### src/rtl/fir_out_pkg.sv
// Shared types, default constants and the rounding helper for the FIR output conditioner.
package fir_out_pkg;

   typedef enum logic {
      WARMUP = 1'b0,
      RUN    = 1'b1
   } state_t;

   localparam int FIR_OUT_IN_W     = 20;
   localparam int FIR_OUT_FILL_LAT = 17;

   // Round-half-up right shift carried at 33 bits so the rounding carry is never lost.
   function automatic logic [32:0] round_shift(input logic [31:0] value, input int unsigned shift);
      logic [32:0] sum;
      sum = {1'b0, value} + (33'd1 << (shift - 1));
      return sum >> shift;
   endfunction

endpackage

### src/rtl/fir_out_fifo.sv
// First-word-fall-through FIFO; head entry is presented straight from the storage registers.
module fir_out_fifo
   import fir_out_pkg::*;
#(
   parameter int W     = 12,
   parameter int DEPTH = 4
) (
   input  logic                     clock,
   input  logic                     reset,
   input  logic                     wr_en,
   input  logic [W-1:0]             wr_data,
   input  logic                     rd_en,
   output logic [W-1:0]             rd_data,
   output logic [$clog2(DEPTH):0]   count,
   output logic                     full,
   output logic                     empty
);

   localparam int AW = $clog2(DEPTH);
   localparam int CW = AW + 1;

   logic [W-1:0]  mem_q [DEPTH];
   logic [W-1:0]  mem_d [DEPTH];
   logic [AW-1:0] wr_ptr_q, wr_ptr_d;
   logic [AW-1:0] rd_ptr_q, rd_ptr_d;
   logic [CW-1:0] count_q, count_d;
   logic          do_wr, do_rd;

   always_comb begin
      mem_d    = mem_q;
      wr_ptr_d = wr_ptr_q;
      rd_ptr_d = rd_ptr_q;
      count_d  = count_q;
      do_rd    = rd_en && (count_q != '0);
      // A full FIFO still accepts a write when the head leaves in the same cycle.
      do_wr    = wr_en && ((count_q != CW'(DEPTH)) || do_rd);
      if (do_wr) begin
         mem_d[wr_ptr_q] = wr_data;
         wr_ptr_d        = wr_ptr_q + AW'(1);
      end
      if (do_rd) begin
         rd_ptr_d = rd_ptr_q + AW'(1);
      end
      case ({do_wr, do_rd})
         2'b10:   count_d = count_q + CW'(1);
         2'b01:   count_d = count_q - CW'(1);
         default: count_d = count_q;
      endcase
   end

   always_ff @(posedge clock or negedge reset) begin
      if (!reset) begin
         for (int i = 0; i < DEPTH; i++) begin
            mem_q[i] <= '0;
         end
         wr_ptr_q <= '0;
         rd_ptr_q <= '0;
         count_q  <= '0;
      end else begin
         mem_q    <= mem_d;
         wr_ptr_q <= wr_ptr_d;
         rd_ptr_q <= rd_ptr_d;
         count_q  <= count_d;
      end
   end

   assign rd_data = mem_q[rd_ptr_q];
   assign count   = count_q;
   assign full    = (count_q == CW'(DEPTH));
   assign empty   = (count_q == '0);

endmodule

### src/rtl/fir_output_conditioner.sv
// Drops FIR warm-up samples, decimates, rounds/fits to OUT_W and queues results on a valid/ready stream.
// Build option: define FIR_OUT_SATURATE_EN to clamp oversized results instead of wrapping.
module fir_output_conditioner
   import fir_out_pkg::*;
#(
   parameter int IN_W     = FIR_OUT_IN_W,
   parameter int OUT_W    = 12,
   parameter int SHIFT    = 8,
   parameter int DECIM    = 1,
   parameter int FILL_LAT = FIR_OUT_FILL_LAT,
   parameter int DEPTH    = 4
) (
   input  logic                     clock,
   input  logic                     reset,
   input  logic [IN_W-1:0]          in_data,
   input  logic                     in_en,
   output logic [OUT_W-1:0]         out_data,
   output logic                     out_valid,
   input  logic                     out_ready,
   output logic [$clog2(DEPTH):0]   fifo_count,
   output logic                     overflow
);

   localparam int WC_W = $clog2(FILL_LAT + 1);
   localparam int DC_W = (DECIM > 1) ? $clog2(DECIM) : 1;

   state_t           state_q, state_d;
   logic [WC_W-1:0]  warm_cnt_q, warm_cnt_d;
   logic [DC_W-1:0]  decim_cnt_q, decim_cnt_d;
   logic             keep;
   logic [32:0]      r_full;
   logic [OUT_W-1:0] fit;
   logic             stg_vld_p1_q, stg_vld_p1_d;
   logic [OUT_W-1:0] stg_data_p1_q, stg_data_p1_d;
   logic             overflow_q, overflow_d;
   logic             fifo_full, fifo_empty, pop;

   always_comb begin
      state_d     = state_q;
      warm_cnt_d  = warm_cnt_q;
      decim_cnt_d = decim_cnt_q;
      keep        = 1'b0;
      case (state_q)
         WARMUP: begin
            if (in_en) begin
               if (warm_cnt_q == WC_W'(FILL_LAT - 1)) begin
                  state_d    = RUN;
                  warm_cnt_d = '0;
               end else begin
                  warm_cnt_d = warm_cnt_q + WC_W'(1);
               end
            end
         end
         RUN: begin
            if (in_en) begin
               keep        = (decim_cnt_q == '0);
               decim_cnt_d = (decim_cnt_q == DC_W'(DECIM - 1)) ? '0 : decim_cnt_q + DC_W'(1);
            end
         end
         default: state_d = WARMUP;
      endcase
   end

   always_comb begin
      r_full = round_shift(32'(in_data), SHIFT);
`ifdef FIR_OUT_SATURATE_EN
      fit = (r_full > 33'((64'd1 << OUT_W) - 64'd1)) ? '1 : r_full[OUT_W-1:0];
`else
      fit = r_full[OUT_W-1:0];
`endif
   end

`ifndef FIR_OUT_SATURATE_EN
   logic unused_r_hi;
   assign unused_r_hi = ^r_full[32:OUT_W];
`endif

   always_comb begin
      stg_vld_p1_d  = keep;
      stg_data_p1_d = keep ? fit : stg_data_p1_q;
      pop           = out_valid & out_ready;
      overflow_d    = overflow_q | (stg_vld_p1_q & fifo_full & ~pop);
   end

   // Stage p1: rounded sample waits one clock before entering the FIFO.
   always_ff @(posedge clock or negedge reset) begin
      if (!reset) begin
         state_q       <= WARMUP;
         warm_cnt_q    <= '0;
         decim_cnt_q   <= '0;
         stg_vld_p1_q  <= 1'b0;
         stg_data_p1_q <= '0;
         overflow_q    <= 1'b0;
      end else begin
         state_q       <= state_d;
         warm_cnt_q    <= warm_cnt_d;
         decim_cnt_q   <= decim_cnt_d;
         stg_vld_p1_q  <= stg_vld_p1_d;
         stg_data_p1_q <= stg_data_p1_d;
         overflow_q    <= overflow_d;
      end
   end

   fir_out_fifo #(
      .W     (OUT_W),
      .DEPTH (DEPTH)
   ) u_fifo (
      .clock   (clock),
      .reset   (reset),
      .wr_en   (stg_vld_p1_q),
      .wr_data (stg_data_p1_q),
      .rd_en   (out_ready),
      .rd_data (out_data),
      .count   (fifo_count),
      .full    (fifo_full),
      .empty   (fifo_empty)
   );

   assign out_valid = ~fifo_empty;
   assign overflow  = overflow_q;

endmodule

### config.mk
export PLATFORM = asap7
export DESIGN_NAME = fir_output_conditioner
export DESIGN_NICKNAME = d
export VERILOG_FILES = /design/src/rtl/fir_out_pkg.sv /design/src/rtl/fir_out_fifo.sv /design/src/rtl/fir_output_conditioner.sv
export SDC_FILE = /design/constraint.sdc
export NUM_CORES = 1
export LEC_CHECK = 0
export ABC_AREA = 1
export ABC_CLOCK_PERIOD_IN_PS = 240
export BUFFER_PORTS_ARGS = -buffer_cell BUFx2_ASAP7_75t_R
export CORE_UTILIZATION = 30
export CORNER = BC
export DETAILED_ROUTE_END_ITERATION = 8
export PLACE_DENSITY = 0.55
export SETUP_SLACK_MARGIN = 5.0
export SKIP_LAST_GASP = 1
export SLEW_MARGIN = 20
export SYNTH_ARGS = -nofsm -noshare
export SYNTH_HDL_FRONTEND = slang
export SYNTH_SLANG_ARGS = --single-unit
export TNS_END_PERCENT = 1
### constraint.sdc
# times in ps, capacitances in fF
create_clock -name clock -period 240 [get_ports clock]
set_input_delay 24 -clock clock [delete_from_list [all_inputs] [get_ports clock]]
set_output_delay 24 -clock clock [all_outputs]
set_load 1 [all_outputs]
* After elaboration in Yosys (flattened, before gate mapping) *
Cells that the tools add are included.

operators by class
  add/subtract/negate cells = 7
  order comparisons = 3
  eq/ne operators = 5
  multiplexer cells = 14
  bitwise gates (word level) = 10
  reductions and logical operators = 9

operators with widths
  kind                   number
  $bwmux 48              1
  $mux 12                3
  $bmux 12 s2            1
  $demux 12 s2           1
  $add 20x8->20 const B  1
  $ge 3x3->1 const B     2
  $mux 1                 6
  $not 2->3              2
  $pmux 3 s2             1
  $add 5x1->5 const B    1
  $eq 5x5->1 const B     1
  $mux 5                 1
  $add 2x1->2 const B    2
  $not 1->1              4
  $reduce_and 2->1       2
  $add 3x1->3 const B    1
  $and 1x1->1            3
  $eq 3x3->1 const B     1
  $logic_and 1x1->1      3
  $logic_not 3->1        1
  $lt 3x1->1 const B     1
  $ne 3x3->1 const B     1
  $reduce_bool 3->1      1
  $sub 3x1->3 const B    1
  6 further kinds        6

storage, ports and cells
  register bits after elaboration = 76
  bits of input ports = 24
  logic and storage cells = 61

* Longest topological paths before layout *
Gate-level depths: netlist (run 1).

  word-level depth = 6
  depth in mapped cells = 7

* Modules after synthesis *
Synthesis (run 1) repeated with hierarchy kept, for this count alone.

second synthesis, totals
  cell total of the unflattened synthesis = 410
  area, all modules = 59.851 sq um

modules (own cells, without submodules)
  module                  times used  cells an instance  area an instance (sq um)  sequential area each (sq um)
  fir_out_fifo            1           270                41.159                    20.849
  fir_output_conditioner  1           140                18.692                    7.582

* Least setup slack after synthesis (run 1) *
OpenSTA, ideal clock, no wires.

  path type = register to register
  start = register u_fifo.count_q[2] (netlist: u_fifo.count[2])
  end = register u_fifo.mem_q[46] (netlist bit)
  library setup time = 15.3 ps
  arrival = 159.1 ps
  required time = 224.7 ps
  setup slack = 65.6 ps
  cell stages (with the launch flop) = 8
  path buffers = 2
  period minus slack after synthesis = 174.4 ps
  cells stage by stage = DFFASRHQNx1 > NOR2x1 > AOI21x1 > AND3x1 > BUFx6f > BUFx12f > NAND2x1 > OAI21x1

between the ends
  longest elaborated chain between the ends = 4
  elaborated cells on any way between the ends = 5
  classes of those cells = 1 x eq/ne; 4 x reduce/logical

RTL lines
  item                      RTL line            text
  start: declaration        fir_out_fifo.sv:26  logic [CW-1:0] count_q, count_d;
  start signal: assignment  fir_out_fifo.sv:63  count_q <= count_d;
  $reduce_bool 3->1         fir_out_fifo.sv:34  do_rd = rd_en && (count_q != '0);
  $logic_and 1x1->1         fir_out_fifo.sv:34
  $logic_or 1x1->1 *        fir_out_fifo.sv:36  do_wr = wr_en && ((count_q != CW'(DEPTH)) || do_rd);
  $logic_and 1x1->1 *       fir_out_fifo.sv:36
  end signal: assignment    fir_out_fifo.sv:60  mem_q <= mem_d;
  end: declaration          fir_out_fifo.sv:22  logic [W-1:0] mem_q [DEPTH];

Every way passes the cells marked *; elsewhere a longest branch is shown, timed or not.
A chain may end at the register's enable or synchronous reset.

* Final worst setup path (run 1) *
  start = register u_fifo.rd_ptr_q[1]
  end = output port out_data[11]

between the ends
  longest elaborated chain between the ends = 4

RTL lines
  item                                         RTL line                      text
  start: declaration                           fir_out_fifo.sv:25            logic [AW-1:0] rd_ptr_q, rd_ptr_d;
  start signal: assignment                     fir_out_fifo.sv:62            rd_ptr_q <= rd_ptr_d;
  $not 2->3 (not written as such)              fir_out_fifo.sv:67            assign rd_data = mem_q[rd_ptr_q];
  $bmux 12 s2                                  fir_out_fifo.sv:67
  $mux 12 (not written as such) (2 in series)  fir_out_fifo.sv:67
  end: declaration                             fir_output_conditioner.sv:17  output logic [OUT_W-1:0] out_data,

No other way between the ends. The select of a mux whose other input is x is not followed.

==> results.md, run 1 <==
- Initial Util: 30.3%
- CP Launch Type: flop
- Power per cell area: 35,600 nW/µm²
- CTS tree: built
- Pin count of the biggest net entering global routing: 38
- FMAX: 4440 MHz
- WS Path Type: flop to output pin
- Asr flop ratio synth: 100%
- Reg2reg path depth: 6
- Final Wtd Congestion: 0.528
- Area of the core: 198 µm²
- Sequential share of the synthesized area: 47.5%
- Worst-path maximum fanout: 20
- Post-Synthesis Cells: 399
- Flops & latches, synth: 75
- Fin crit period: 225 ps
- Share of layout cells above drive strength 1: 19.8%
- Grt total ovfl: 0
- Dpl cells: 600
- Synth-to-Final Area Change: 17.6%
- Status: finished clean
- First-pass GRT wire length: 1720 µm
- Final Skew: 3.86 ps
- Post-synth top area cell: DFFASRHQNx1
- Via count: 3,705
- Fin crit share: 93.8%
- Final setup fails: 0
- Lkg Pwr: 32.3 nW
- Worst path arrival time: 201 ps
- Worst Hold Class: input pin to flop
- Mean Syn Cell Area: 0.150 µm²
- DP Wirelength: 733 µm
- Worst Hold Depth: 4
- First-pass DRT Iterations: 3
- Relative slew margins: 76.8%
- Critical path launch point: u_fifo.rd_ptr_q[1]$_DFFE_PN0P_
- Final slew viol count: 0
- Root Buffer: BUFx4
- Setup WS post-layout: 14.8 ps
- N_diodes: 0
- Tightest Pin Transition: 74.4 ps
- Hold wc startpoint: in_data[12]
- GRT Util Overall: 5.12%
- Die height: 16.1 µm
- Distinct cells, synth: 27
- RSZ-0062 raised after global routing: false
- # nets final: 549
- Mapped Area: 59.9 µm²
- Count leader, synth: NAND2x1
- Wire per inst: 1.63 µm
- Clk slew on worst S/H paths: 17 ps
- DRC Markers: 0
- Max Cap Viol: 0
- # rows: 52
- Synth warn: 1
- Clock buffer count from CTS: 9
- Main area contributors after synthesis: DFFASRHQNx1 (47%), NAND2x1 (13%), OAI21x1 (11%), AO21x1 (7.9%), XOR2x2 (2.7%)
- Setup crit end kind: output pin
- Vias in the first global route: 3,573
- Die X: 16.1 µm
- Critical Path RT: 216 ps
- Final cell count without fillers: 634
- Max VDD drop: 0.00535 V
- Hold Fails Final Rpt: 0
- Clk Latency, worst-skew pair: 48 ps
- Number of antenna-violating nets in the routed design: 0
- Total negative setup slack: 0 ps
- R2r startpoint: u_fifo.count[2]$_DFFE_PN0P_
- Die ar.: 260 µm²
- Clock sink count: 75
- Number of port buffers: 33
- Pre-CTS setup slack: 53.9 ps
- Setup Buffers After CTS: 0
- IO Pins: 41
- WL final: 1030 µm
- Average vias per placed instance: 5.84
- Synth top cells by count: NAND2x1 (89), DFFASRHQNx1 (75), OAI21x1 (57)
- Share of the synthesized area in the top cell type: 47.5%
- Deepest clock path buffer count: 2
- 1st-iter DRT viols: 81
- H-tree levels: 3
- Dominant synthesized flop cell: DFFASRHQNx1
-- cell type report --
class / instances / area [µm²]
multi-input cells: 268 / 27.0
inverters: 34 / 1.52
repair buffers: 62 / 5.00
flip-flops and latches: 75 / 28.4
tie cells: 75 / 3.28
well taps: 104 / 3.03
clock buffers: 14 / 1.97
fillers: 955 / 127
clock inverters: 2 / 0.146
-- per-stage QoR --
step / util, % / hold slack, ps / total power, mW / instance area, µm²
2_1_floorplan: - / 7.10 / 1.95 / 63.1
3_3_place_gp: 33.8 / 28.4 / 2.13 / 66.9
3_5_place_dp: 33.8 / 28.3 / 2.15 / 66.9
4_1_cts: 35.6 / 0.718 / 2.53 / 70.4
5_1_grt: 35.6 / 1.44 / 2.62 / 70.4
6_report: 35.6 / 1.16 / 2.51 / 70.4
-- final timing paths --
check | slack (ps) | to
max | 15 | out_data[11]
min | 1 | stg_data_p1_q[4]$_DFFE_PN0P_
max reg2reg | 48 | u_fifo.mem_q[21]$_DFFE_PN0P_
min reg2reg | 37 | u_fifo.mem_q[5]$_DFFE_PN0P_
max in group asynchronous | 208 | u_fifo.mem_q[43]$_DFFE_PN0P_
min in group asynchronous | 4 | u_fifo.wr_ptr_q[1]$_DFFE_PN0P_
-- logic make-up after synthesis --
family,Yosys count,share of synthesized area [%]
flip-flops,75,47.5
other,1,0.0730
XOR/XNOR,12,3.21
AND/OR/NAND/NOR,133,20.4
buffers and inverters,55,7.33
AO/OA/AOI/OAI,123,21.5
-- flip-flops by register name (all words and copies together) (netlist names) --
signal           flops
overflow             1
state_q              1
stg_data_p1_q       12
stg_vld_p1_q         1
u_fifo.count         3
u_fifo.mem_q        48
u_fifo.rd_ptr_q      2
u_fifo.wr_ptr_q      2
warm_cnt_q           5
-- power breakdown --
group          switching [mW]  leakage, nW  internal [mW]
sequential              0.192         8.69          0.815
clock                   0.164         1.77          0.215
combinational           0.596         21.9          0.528
-- placed cells by master (no fill, tap or decap), types with 2 or more instances in the layout --
master and n:
BUFx12 3, TIEHIx1 75, DFFASRHQNx1 75, AO21x1 54, NOR2x1 17, AND2x2 8, BUFx4 9, OAI22x1 4
XOR2x2 10, AOI21x1 6, BUFx3 5, INVx3 2, INVx2 2, BUFx8 2, AND3x1 8, OAI21x1 57
BUFx6f 5, NAND2x1 89, BUFx2 51, INVx1 32, XNOR2x2 2, NAND3x1 4, OR4x1 2
-- worst max-delay path: stages, from the launching register on --
cell         delay, ps
DFFASRHQNx1         47
INVx2               14
BUFx4f              23
AO21x1              22
AO21x1              18
NAND2x1              9
BUFx2               14
-- repair_timing --
action	4_1_cts	5_1_grt
setup endpoints to repair	1	8
hold endpoints to repair	21	0
hold buffers	18	0
resized for setup	1	1
-- layer usage --
layer / GRT usage (%) / part of all wire, % / wire length (µm) / vias to the layer above
M1: - / - / - / 1466
M2: 12.1 / 43 / 444 / 2094
M3: 10.0 / 48 / 496 / 119
M4: 1.37 / 6.2 / 64 / 26
M5: 1.46 / 2.4 / 25 / 0
M6: 0 / 0 / 0 / 0
M7: 0 / 0 / 0 / -
Note: power is estimated with default switching activity, not from simulation.
==> run 2: changes to the inputs <==
Settings changed: CORE_MARGIN set to 1.2.
==> run 2 against run 1 <==
  * Utilization grew 0.72 points
  * Total power shrank 1.8%
  * Clock power decreased by 12%
  * Non-clock buffer count increased by 2
  * Combinational power is essentially flat
  * Sequential share of layout area grew 0.13 points
  * Critical endpoint is now out_data[9]
  * Largest power group unchanged
==> results.md, run 2 (synthesized netlist as in run 1, its figures left out) <==
- Status: finished clean
- Most common cell after layout, fill and taps aside: NAND2x1
- Final Skew: 3.49 ps
- Worst-path maximum fanout: 20
- Vias in the first global route: 3,586
- Initial Util: 31.0%
- Regs by FF count: u_fifo.mem_q (48), stg_data_p1_q (12), warm_cnt_q (5)
- Dpl cells: 598
- Number of antenna-violating nets in the routed design: 0
- Clock sink count: 75
- Deepest clock path buffer count: 2
- Max reg flops: 48
- Switching Share: 39.1%
- Number of port buffers: 33
- Pin count of the biggest net entering global routing: 35
- Clock buffer count from CTS: 9
- Top Family by Delay on Critical Path: buffers and inverters
- Fin crit share: 93.9%
- Relative slew margins: 77.5%
- Internal: 1.50 mW
- Hold Slack: 3.07 ps
- Total design power: 2.46 mW
- 1st-iter DRT viols: 70
- Hold Fails Final Rpt: 0
- Reg with most FFs: u_fifo.mem_q
- Slowest-stage cell, CP: DFFASRHQNx1
- Sequential share of power: 40.9%
- Finished Core Util: 36.3%
- First-pass GRT wire length: 1780 µm
- Area of the core: 193 µm²
- Final setup fails: 0
- Tightest Pin Transition: 71.9 ps
- Final Wtd Congestion: 0.508
- Setup crit end kind: output pin
- Max Cap Viol: 0
- CTS tree: built
- Final slew viol count: 0
- H-tree levels: 3
- Average vias per placed instance: 6.02
- IO Pins: 41
- Fin crit period: 225 ps
- CP Launch Type: flop
- Clk slew on worst S/H paths: 19 ps
- Pre-CTS setup slack: 53.9 ps
- Setup Buffers After CTS: 0
- Cell Chain, Critical Path: INVx1 -> BUFx6f -> AO21x1 -> AO21x1 -> NAND2x1 -> BUFx2
- GRT Util Overall: 5.19%
- Cell area after layout: 70.2 µm²
- Die ar.: 273 µm²
- Final cell count without fillers: 634
- Psw: 0.964 mW
- Largest stage delay, worst path: 44 ps
- Worst Hold Class: input pin to flop
- Lkg Pwr: 32.1 nW
- N_diodes: 0
- Comb pwr share: 45.6%
- Grt total ovfl: 0
- Area after DPL: 66.9 µm²
- Synth-to-Final Area Change: 17.2%
- FMAX: 4440 MHz
- Worst path arrival time: 201 ps
- DP Wirelength: 751 µm
- Most frequent cells in the layout: NAND2x1 (89), DFFASRHQNx1 (75), TIEHIx1 (75)
- Root Buffer: BUFx4
- Total negative setup slack: 0 ps
- Clk Latency, worst-skew pair: 48 ps
- Power per cell area: 35,100 nW/µm²
- WL final: 1080 µm
- # nets final: 551
- WS Path Type: flop to output pin
- RSZ-0062 raised after global routing: false
- DRC Markers: 0
- Most common cell on crit path: AO21x1
- Setup WS post-layout: 14.7 ps
- Clock power share: 13.5%
- Die height: 16.5 µm
- Worst Path Buf+Inv: 3
- # rows: 51
- Die X: 16.5 µm
- Critical Path RT: 216 ps
- Share of layout cells above drive strength 1: 19.9%
- Max VDD drop: 0.00680 V
- Via count: 3,817
- First-pass DRT Iterations: 3
- Wire per inst: 1.71 µm
==> run 2: power groups by stage <==
stage,clock (mW),sequential (mW),combinational [mW]
2_1_floorplan,0,1.00,0.946
3_3_place_gp,0,1.02,1.11
3_5_place_dp,0,1.02,1.13
4_1_cts,0.340,1.01,1.14
5_1_grt,0.354,1.02,1.19
6_report,0.332,1.01,1.12
==> run 2: worst paths after layout <==
check                      cells past startpoint  slack [ps]                       endpoint                            from
setup reg to reg                               6          47    u_fifo.mem_q[3]$_DFFE_PN0P_     u_fifo.count[2]$_DFFE_PN0P_
hold / removal                                 3           3              state_q$_DFF_PN0_                           in_en
min in group asynchronous                      3           5   u_fifo.mem_q[19]$_DFFE_PN0P_                           reset
hold reg to reg                                1          37   u_fifo.mem_q[30]$_DFFE_PN0P_    u_fifo.mem_q[30]$_DFFE_PN0P_
setup / recovery                               6          15                    out_data[9]  u_fifo.rd_ptr_q[1]$_DFFE_PN0P_
max in group asynchronous                      4         179  stg_data_p1_q[10]$_DFFE_PN0P_                           reset
==> run 2: worst min-delay path, stage by stage <==
cell	delay, ps
BUFx2	10
BUFx2	15
AO21x1	15
==> run 2: layer usage <==
metal,GRT usage [%],wire [µm],vias up
M2,12.2,460,2185
M1,-,-,1470
M4,1.39,69,30
M6,0,0,0
M3,10.1,522,132
M7,0,0,-
M5,1.64,28,0
==> run 2: cell type report <==
class                           count  area, µm²
Fill cell                         951        123
Sequential cell                    75       28.4
Multi-Input combinational cell    268       27.0
Timing Repair Buffer               64       5.18
Tie cell                           75       3.28
Tap cell                          102       2.97
Inverter                           34       1.50
Clock buffer                       12       1.40
Clock inverter                      4      0.379
==> run 2: repair_timing <==
action,in CTS,in global routing
endpoints found under the hold margin,35,0
hold buffers,20,0
cloned,0,0
resized for setup,1,2
setup endpoints to repair,1,10
==> run 3: changes to the inputs <==
==> constraint.sdc (replaced) <==
# times in ps, capacitances in fF
create_clock -name clock -period 240 [get_ports clock]
set_input_delay 48 -clock clock [delete_from_list [all_inputs] [get_ports clock]]
set_output_delay 48 -clock clock [all_outputs]
set_load 1 [all_outputs]
==> run 3 against run 2 <==
  * Clock-buffer cell count shrank 3
  * Fmax shrank 4.7%
  * Critical path depth shrank 1
  * Non-clock buffer count shrank 17
  * Clock power shrank 11%
  * Utilization shrank 0.62 points
  * Hold slack gained 7.6 ps
  * First-iteration DRC count shrank 16%
  * Setup slack lost 11 ps
  * Clock skew grew 0.16 ps
  * Sequential share of layout area grew 0.70 points
  * Highest routed layer unchanged
==> results.md, run 3 (synthesized netlist as in run 1, its figures left out) <==
- Relative slew margins: 75.4%
- Setup crit end kind: output pin
- Most common cell after layout, fill and taps aside: NAND2x1
- Die height: 16.5 µm
- Fin crit period: 236 ps
- CP Launch Type: flop
- Clock sink count: 75
- N_diodes: 0
- First-pass DRT Iterations: 3
- R2R setup slack: 50 ps
- GRT Util Overall: 4.98%
- Wire per inst: 1.74 µm
- Worst-path maximum fanout: 24
- Fillers: 967
- Final Wtd Congestion: 0.519
- Most frequent cells in the layout: NAND2x1 (89), DFFASRHQNx1 (75), TIEHIx1 (75)
- Worst Hold Depth: 3
- Power per cell area: 35,500 nW/µm²
- Status: finished clean
- Final Skew: 3.65 ps
- Register area: 28.4 µm²
- Grt total ovfl: 0
- Die ar.: 273 µm²
- Clock buffer count from CTS: 9
- Fin crit share: 98.5%
- Critical Path RT: 192 ps
- Final setup fails: 0
- Total negative setup slack: 0 ps
- Via count: 3,701
- DP Wirelength: 740 µm
- H-tree levels: 3
- 1st-iter DRT viols: 59
- Multi-input logic area: 27.0 µm²
- Hold wc startpoint: in_data[17]
- Synth-to-Final Area Change: 15.2%
- Reg with most FFs: u_fifo.mem_q
- Share of layout cells above drive strength 1: 17.7%
- Area after DPL: 67.0 µm²
- WS Path Type: flop to output pin
- Tightest Pin Transition: 78.7 ps
- Area of the core: 193 µm²
- R2r startpoint: u_fifo.count[2]$_DFFE_PN0P_
- Max VDD drop: 0.00573 V
- WL final: 1070 µm
- Number of port buffers: 33
- Pin count of the biggest net entering global routing: 57
- Clk Latency, worst-skew pair: 48 ps
- DRC Markers: 0
- RSZ-0062 raised after global routing: true
- Hold Path End: stg_data_p1_q[9]$_DFFE_PN0P_
- Reg2reg path depth: 6
- Vias in the first global route: 3,415
- Worst path arrival time: 188 ps
- Terminus of the critical flop-to-flop path: u_fifo.mem_q[4]$_DFFE_PN0P_
- Regs by FF count: u_fifo.mem_q (48), stg_data_p1_q (12), warm_cnt_q (5)
- Average vias per placed instance: 6.00
- Hold Fails Final Rpt: 0
- # nets final: 534
- FMAX: 4230 MHz
- Final slew viol count: 0
- # rows: 51
- First-pass GRT wire length: 1700 µm
- Hold Buf Count CTS: 0
- Die X: 16.5 µm
- Initial Util: 31.0%
- IO Pins: 41
- Deepest clock path buffer count: 2
- Number of antenna-violating nets in the routed design: 0
- Max Cap Viol: 0
- CTS tree: built
- Lkg Pwr: 31.4 nW
- Cell area after layout: 69.0 µm²
- Root Buffer: BUFx4
- Clk slew on worst S/H paths: 20 ps
- Max reg flops: 48
- Worst Hold Class: input pin to flop
[run 3: cell types whose count changed in the layout (fill, tap and decap cells not counted), sizes merged]
cell  change
INV       +3
BUF      -20
[run 3: cell type report]
| cell class | count | share of cell area (%) |
|---|---|---|
| Multi-Input combinational cell | 268 | 39.2 |
| Clock buffer | 9 | 1.33 |
| Inverter | 34 | 2.22 |
| Timing Repair Buffer | 47 | 6.07 |
| Clock inverter | 7 | 0.909 |
| Tap cell | 102 | 4.31 |
| Sequential cell | 75 | 41.2 |
| Tie cell | 75 | 4.76 |
[run 3: worst max-delay path: stages, from the launching register on]
cell	delay, ps
DFFASRHQNx1	51
BUFx6f	25
AO21x1	20
AO21x1	17
NAND2x1	9
BUFx2	14
[run 3: through the flow]
stage               hold WS (ps)  cells  setup slack (ps)  util (%)  power (mW)
floorplan                   31.1    473              51.1         -        1.95
global placement            37.2    599              49.3      34.6        2.14
detailed placement          37.6    599              47.8      34.6        2.15
CTS                         9.17    615              2.25      35.5        2.45
global route                8.80    617             -3.92      35.7        2.55
finish                      10.6    617              3.63      35.7        2.45
[run 3: worst max path at each step]
stage                                   startpoint            to  slack [ps]  cells after the start
floorplan           u_fifo.rd_ptr_q[1]$_DFFE_PN0P_  out_data[10]          51                      5
global placement    u_fifo.rd_ptr_q[0]$_DFFE_PN0P_   out_data[8]          49                      5
detailed placement  u_fifo.rd_ptr_q[0]$_DFFE_PN0P_   out_data[8]          48                      5
CTS                 u_fifo.rd_ptr_q[1]$_DFFE_PN0P_  out_data[10]           2                      5
global route        u_fifo.rd_ptr_q[1]$_DFFE_PN0P_  out_data[10]          -4                      5
finish              u_fifo.rd_ptr_q[1]$_DFFE_PN0P_  out_data[10]           4                      5
[run 3: power breakdown]
group / switching [mW] / leakage (nW) / internal, mW
combinational: 0.597 / 21.5 / 0.545
clock: 0.188 / 1.16 / 0.109
sequential: 0.193 / 8.69 / 0.814
[run 3: repair_timing]
item,CTS,global route
setup endpoints to repair,12,12
gates resized for setup,6,4
cloned,0,0
setup buffers,0,2
[run 3: metal layers]
metal / track usage (%) / wire length [µm] / up-vias
M7: 0 / 0 / -
M6: 0 / 0 / 0
M5: 1.55 / 24 / 0
M4: 1.65 / 78 / 33
M3: 9.61 / 519 / 129
M2: 11.6 / 448 / 2103
M1: - / - / 1436
